### src/rtl/rank_order_scheduler.sv
// rtl/rank_order_scheduler.sv - rank-order pixel index sequencer feeding aer_in
// Optional feature macro: RANK_SKIP_ZERO_EN (zero-valued pixels are never emitted).
module rank_order_scheduler #(
  parameter int IMAGE_SIZE      = 256,
  parameter int IMAGE_SIZE_BITS = $clog2(IMAGE_SIZE),
  parameter int PIXEL_MAX_VALUE = 255,
  parameter int PIXEL_BITS      = $clog2(PIXEL_MAX_VALUE)
) (
  input  logic                       CLK,
  input  logic                       RST,
  input  logic                       PIX_WR_EN,
  input  logic [IMAGE_SIZE_BITS-1:0] PIX_WR_ADDR,
  input  logic [PIXEL_BITS-1:0]      PIX_WR_DATA,
  input  logic                       START,
  output logic                       BUSY,
  output logic                       DONE,
  output logic [IMAGE_SIZE_BITS:0]   EMIT_CNT,
  output logic [9:0]                 NEXT_INDEX,
  output logic                       FOUND_NEXT_INDEX,
  input  logic                       AERIN_CTRL_BUSY
);

  localparam int LEVEL_BITS = $clog2(PIXEL_MAX_VALUE + 1);
  localparam logic [LEVEL_BITS-1:0]      LEVEL_TOP = LEVEL_BITS'(PIXEL_MAX_VALUE);
`ifdef RANK_SKIP_ZERO_EN
  localparam logic [LEVEL_BITS-1:0]      LEVEL_LOW = LEVEL_BITS'(1);
`else
  localparam logic [LEVEL_BITS-1:0]      LEVEL_LOW = '0;
`endif
  localparam logic [IMAGE_SIZE_BITS-1:0] LAST_ADDR = IMAGE_SIZE_BITS'(IMAGE_SIZE - 1);
  localparam logic [IMAGE_SIZE_BITS:0]   SIZE_W    = (IMAGE_SIZE_BITS + 1)'(IMAGE_SIZE);

  typedef enum logic [2:0] {IDLE, SCAN, WAIT_BUSY, WAIT_FREE, FIN} state_t;

  logic [PIXEL_BITS-1:0]      pix_buf_q [IMAGE_SIZE];

  state_t                     state_q, state_d;
  logic [IMAGE_SIZE_BITS-1:0] scan_addr_q, scan_addr_d;
  logic [LEVEL_BITS-1:0]      level_q, level_d;
  logic [IMAGE_SIZE_BITS:0]   emit_cnt_q, emit_cnt_d;
  logic [9:0]                 next_index_q, next_index_d;
  logic                       found_q, found_d;
  logic                       done_q, done_d;
  logic                       busy_q, busy_d;

  logic [IMAGE_SIZE_BITS-1:0] adv_addr;
  logic [LEVEL_BITS-1:0]      adv_level;
  logic                       adv_fin;
  logic                       pix_match;
  logic [IMAGE_SIZE_BITS:0]   emit_target;

  // Buffer is only writable while idle so an in-flight emission sees a stable image.
  always_ff @(posedge CLK) begin
    if (PIX_WR_EN && state_q == IDLE && {1'b0, PIX_WR_ADDR} < SIZE_W)
      pix_buf_q[PIX_WR_ADDR] <= PIX_WR_DATA;
  end

`ifdef RANK_SKIP_ZERO_EN
  always_comb begin
    emit_target = '0;
    for (int i = 0; i < IMAGE_SIZE; i++)
      emit_target = emit_target + {{IMAGE_SIZE_BITS{1'b0}}, pix_buf_q[i] != '0};
  end
`else
  assign emit_target = SIZE_W;
`endif

  assign pix_match = (32'(pix_buf_q[scan_addr_q]) == 32'(level_q));

  // Scan position step: walk addresses, dropping one level on each address wrap.
  always_comb begin
    adv_addr  = scan_addr_q + 1'b1;
    adv_level = level_q;
    adv_fin   = 1'b0;
    if (scan_addr_q == LAST_ADDR) begin
      adv_addr = '0;
      if (level_q == LEVEL_LOW)
        adv_fin = 1'b1;
      else
        adv_level = level_q - 1'b1;
    end
  end

  always_comb begin
    state_d      = state_q;
    scan_addr_d  = scan_addr_q;
    level_d      = level_q;
    emit_cnt_d   = emit_cnt_q;
    next_index_d = next_index_q;
    found_d      = 1'b0;
    case (state_q)
      IDLE: begin
        if (START) begin
          state_d     = SCAN;
          scan_addr_d = '0;
          level_d     = LEVEL_TOP;
          emit_cnt_d  = '0;
        end
      end
      SCAN: begin
        if (pix_match) begin
          next_index_d = 10'(scan_addr_q);
          found_d      = 1'b1;
          emit_cnt_d   = emit_cnt_q + 1'b1;
          state_d      = WAIT_BUSY;
        end else begin
          scan_addr_d = adv_addr;
          level_d     = adv_level;
          if (adv_fin)
            state_d = FIN;
        end
      end
      WAIT_BUSY: begin
        if (AERIN_CTRL_BUSY)
          state_d = WAIT_FREE;
      end
      WAIT_FREE: begin
        if (!AERIN_CTRL_BUSY) begin
          if (emit_cnt_q == emit_target || adv_fin) begin
            state_d = FIN;
          end else begin
            state_d     = SCAN;
            scan_addr_d = adv_addr;
            level_d     = adv_level;
          end
        end
      end
      FIN:     state_d = IDLE;
      default: state_d = IDLE;
    endcase
    busy_d = (state_d != IDLE);
    done_d = (state_d == FIN);
  end

  always_ff @(posedge CLK) begin
    if (RST) begin
      state_q      <= IDLE;
      scan_addr_q  <= '0;
      level_q      <= LEVEL_TOP;
      emit_cnt_q   <= '0;
      next_index_q <= '0;
      found_q      <= 1'b0;
      done_q       <= 1'b0;
      busy_q       <= 1'b0;
    end else begin
      state_q      <= state_d;
      scan_addr_q  <= scan_addr_d;
      level_q      <= level_d;
      emit_cnt_q   <= emit_cnt_d;
      next_index_q <= next_index_d;
      found_q      <= found_d;
      done_q       <= done_d;
      busy_q       <= busy_d;
    end
  end

  assign BUSY             = busy_q;
  assign DONE             = done_q;
  assign EMIT_CNT         = emit_cnt_q;
  assign NEXT_INDEX       = next_index_q;
  assign FOUND_NEXT_INDEX = found_q;

endmodule

### config.mk
export PLATFORM = asap7
export DESIGN_NAME = rank_order_scheduler
export DESIGN_NICKNAME = d
export VERILOG_FILES = /design/src/rtl/rank_order_scheduler.sv
export SDC_FILE = /design/constraint.sdc
export NUM_CORES = 2
export LEC_CHECK = 0
export BUFFER_PORTS_ARGS = -buffer_cell BUFx2_ASAP7_75t_R
export CAP_MARGIN = 20
export CORE_MARGIN = 1.2
export CORE_UTILIZATION = 50
export CORNER = WC
export CTS_CLUSTER_SIZE = 20
export DETAILED_ROUTE_END_ITERATION = 6
export PLACE_DENSITY = 0.71
export SLEW_MARGIN = 30
export SYNTH_ARGS = -nofsm -noshare
export SYNTH_HDL_FRONTEND = slang
export SYNTH_SLANG_ARGS = --single-unit
### constraint.sdc
# times in ps, capacitances in fF
create_clock -name CLK -period 940 [get_ports CLK]
set_clock_uncertainty 5 [all_clocks]
set_input_delay 94 -clock CLK [delete_from_list [all_inputs] [get_ports CLK]]
set_output_delay 94 -clock CLK [all_outputs]
set_load 1 [all_outputs]
==> flow_summary_export.csv <==
group,metric,value,unit
sta,fmax,1024,MHz
sta,setup_viol,38,
grt,grt_pass1_vias,85498,
placement,place_area,1421,µm²
logic_synthesis,avgSynthCellArea,0.1275,µm²
detailed_routing,vias,99757,
logic_synthesis,synth_top_cell_by_area,"DFFHQNx1",
logic_synthesis,yosysMostFrequentCell,"AO21x1",
power,p_seq_share,45.8,%
power,leakage,21230,nW
floorplan,die_x,55.65,µm
worst_hold_path,hp-class,"in -> reg",
setup_path,critPathArrivalTime,1113,ps
grt,grt_first_pass_wirelength,51.97,mm
setup_path,cp-end-kind,"flip-flop",
layout,area_growth,6.807,%
sta,period_needed,976.6,ps
sta,tightest_slew,231.6,ps
floorplan,die_area,3097,µm²
layout,n_antenna_cell,0,
setup_path,startpoint_type,"flip-flop",
placement,dp.cells,11257,
power,clkPwrFrac,30.6,%
sta,setup_slack,-36.65,ps
setup_path,worst_path_largest_cell_delay,123,ps
layout,drive_gt1_share,23.23,%
setup_path,worstPathMaxFanout,17,
power,p_sw_share,26.22,%
outcome,violations,"negative setup slack",
logic_synthesis,postSynth.asyncResetShare,0,%
placement,io_buffers,40,
logic_synthesis,ys_ff_latch,2094,
floorplan,core-area,2815,µm²
placement,dp.final_hpwl,23.74,mm
setup_path,cp_common_cell,"BUFx12f",
outcome,status,"complete, but fails checks",
grt,track_usage,13.38,%
setup_path,crit_buf_inv,6,
power,p_switching,1.527,mW
logic_synthesis,netlist_area,1418,µm²
flow_run,max-cap-violations,0,
clocking,clk_pin_slew,21,ps
logic_synthesis,synthCells,11117,
clocking,cts_max_path_buffers,3,
sta,hold_viol_final,0,
logic_synthesis,synth_cell_type_count,42,
logic_synthesis,synth_flop_cell,"DFFHQNx1",
sta,period_share,103.9,%
floorplan,start_util,50.37,%
power,worst_ir_drop_vdd,2947,µV
sta,holdWs,27.53,ps
clocking,clock_latency,156,ps
clocking,cts_htree_levels,3,
power,power.density,3846,nW/µm²
placement,finalWeightedCongestion,0.6030,
clocking,clock_sinks,2094,
power,p_int,4.276,mW
logic_synthesis,synth_commonest_cells,"AO21x1 (2433), NOR2x1 (2101), DFFHQNx1 (2094)",
setup_path,path_delay_family,"simple AND/OR/NAND/NOR gates",
grt,grt_max_degree,71,
grt,overflow,0,
layout,nets,11057,
logic_synthesis,synth_top_area_share,43.07,%
layout,fin_util,53.79,%
detailed_routing,dr.pass1.iters,5,
setup_path,crit_type,"reg -> reg",
layout,fin_area,1514,µm²
detailed_routing,ant_nets,0,
setup_path,cp_slowest_cell,"DFFHQNx3",
sta,rsz0062_at_grt,"yes",
floorplan,rows,196,
detailed_routing,wl_per_cell,3.108,µm
setup_path,path_cells,"BUFx12f > CKINVDCx16 > BUFx12f > BUFx12f > BUFx6f > NAND2x1 > OA211x2 > OR4x1 > AO21x1 > AND4x1 > OR4x1 > XNOR2x2 > NAND2x1 > OR5x2 > BUFx6f > OA21x2 > OA211x2",
detailed_routing,viasPerCell,8.547,
sta,max_slew_margin,27.62,%
detailed_routing,drc_errors,0,
power,comb_power_share,23.6,%
logic_synthesis,synth_area_leaders,"DFFHQNx1 (43%), AO21x1 (15%), NOR2x1 (13%)",
floorplan,die_h,55.65,µm
layout,final_cell_count_no_fill,11672,
floorplan,boundaryPins,43,
clocking,cts_tree,"built",
setup_path,required,1076,ps
sta,slew_viol_final,0,
logic_synthesis,yosysWarnings,1,
detailed_routing,routed_wl,36.28,mm
detailed_routing,drt_iter0_drc,2667,
logic_synthesis,synth-seq-area-share,43.07,%
clocking,cts_inserted_buffers,117,
clocking,clockRootBuffer,"BUFx16f",
==> state kept, by name (all words and copies together) (netlist names), named ones only <==
name,flops
pix_buf_q,2048
NEXT_INDEX,8
state_q,2
BUSY,1
DONE,1
FOUND_NEXT_INDEX,1
EMIT_CNT,9
level_q,8
scan_addr_q,8
==> cell families (layout without fill, tap and decap cells) <==
logic type,after synthesis,in the layout,synth area share [%]
and+or+nand+nor,3805,3805,23.74
other,1,2,0.003085
DFF,2094,2094,43.07
AOI/OAI and AO/OA,3593,3593,25.67
xor gates and xnor gates,8,8,0.09153
buffers and inverters,1616,1580,7.418
==> final timing paths <==
kind         cells after the start          endpoint        startpoint  slack [ps]
max                             17       EMIT_CNT[8]         flip-flop         -37
min                              2  pix_buf_q[96][3]    PIX_WR_DATA[3]          28
max reg2reg                     17       EMIT_CNT[8]         flip-flop         -37
min reg2reg                      2  pix_buf_q[28][5]  pix_buf_q[28][5]          99
==> layer usage <==
| layer | routed length, µm | vias up | global-route usage (%) | part of all wire, % |
|---|---|---|---|---|
| M1 | - | 37086 | - | - |
| M2 | 13100 | 55150 | 32.37 | 36 |
| M3 | 17380 | 7005 | 27.26 | 48 |
| M4 | 4990 | 503 | 3.655 | 14 |
| M5 | 777 | 13 | 1.906 | 2.1 |
| M6 | 27 | 0 | 0 | 0.074 |
| M7 | 0 | - | 0 | 0 |
==> layout make-up <==
cell class | instances | area (µm²)
clock buffer | 160 | 56.93
multi-input combinational | 7406 | 702.5
inverter | 515 | 23.09
tap | 590 | 17.20
timing repair buffer | 900 | 102.5
tie | 2 | 0.08748
fill | 13254 | 1301
clock inverter | 5 | 1.181
sequential | 2094 | 610.7
==> power groups by stage <==
stage          Combinational [mW]  Clock [mW]  Sequential, mW
6_report                     1.38        1.78            2.66
2_1_floorplan                1.09           0            2.71
4_1_cts                      1.32        1.78            2.66
5_1_grt                      1.43        1.84            2.68
3_5_place_dp                 1.28           0            2.73
3_3_place_gp                 1.26           0            2.73
==> metrics by stage <==
| step | setup TNS, ps | power (mW) | worst slack, ps |
|---|---|---|---|
| 2_1_floorplan | 0 | 3.801 | 78.02 |
| 3_3_place_gp | -1625 | 3.991 | -63.46 |
| 3_5_place_dp | -1695 | 4.008 | -62.34 |
| 4_1_cts | -28.62 | 5.765 | -7.986 |
| 5_1_grt | -778.4 | 5.947 | -28.78 |
| 6_report | -880.0 | 5.824 | -36.65 |
==> placed cells by master (no fill, tap or decap), types with 7 or more instances in the layout <==
master	instances
AO33x2	19
AO222x2	10
AO221x1	16
NAND2x1	553
BUFx4f	116
BUFx8	10
OR4x1	154
OAI21x1	95
BUFx3	296
AND2x2	428
AND3x1	198
AND4x1	27
DFFHQNx1	2089
NOR2x1	2100
BUFx6f	187
AO32x1	26
BUFx12f	48
OR5x1	14
OA221x2	11
OAI22x1	43
OR2x2	252
XNOR2x2	7
AOI211x1	169
OA21x2	51
BUFx2	226
OA33x2	37
OA211x2	641
OR3x1	52
BUFx16f	7
AOI21x1	16
OA22x2	11
AO21x1	2428
BUFx10	11
BUFx5	35
INVx1	510
BUFx24	121
OA31x2	9
==> what timing repair did <==
| item | 4_1_cts | 5_1_grt |
|---|---|---|
| endpoints found under the setup margin | 41 | 41 |
| pin swaps | 22 | 28 |
| resized for setup | 94 | 73 |
| cloned | 9 | 6 |
| hold buffers | 7 | 0 |
| hold endpoints to repair | 9 | 0 |
| setup buffers | 8 | 20 |
(Power assumes the default switching activity.)
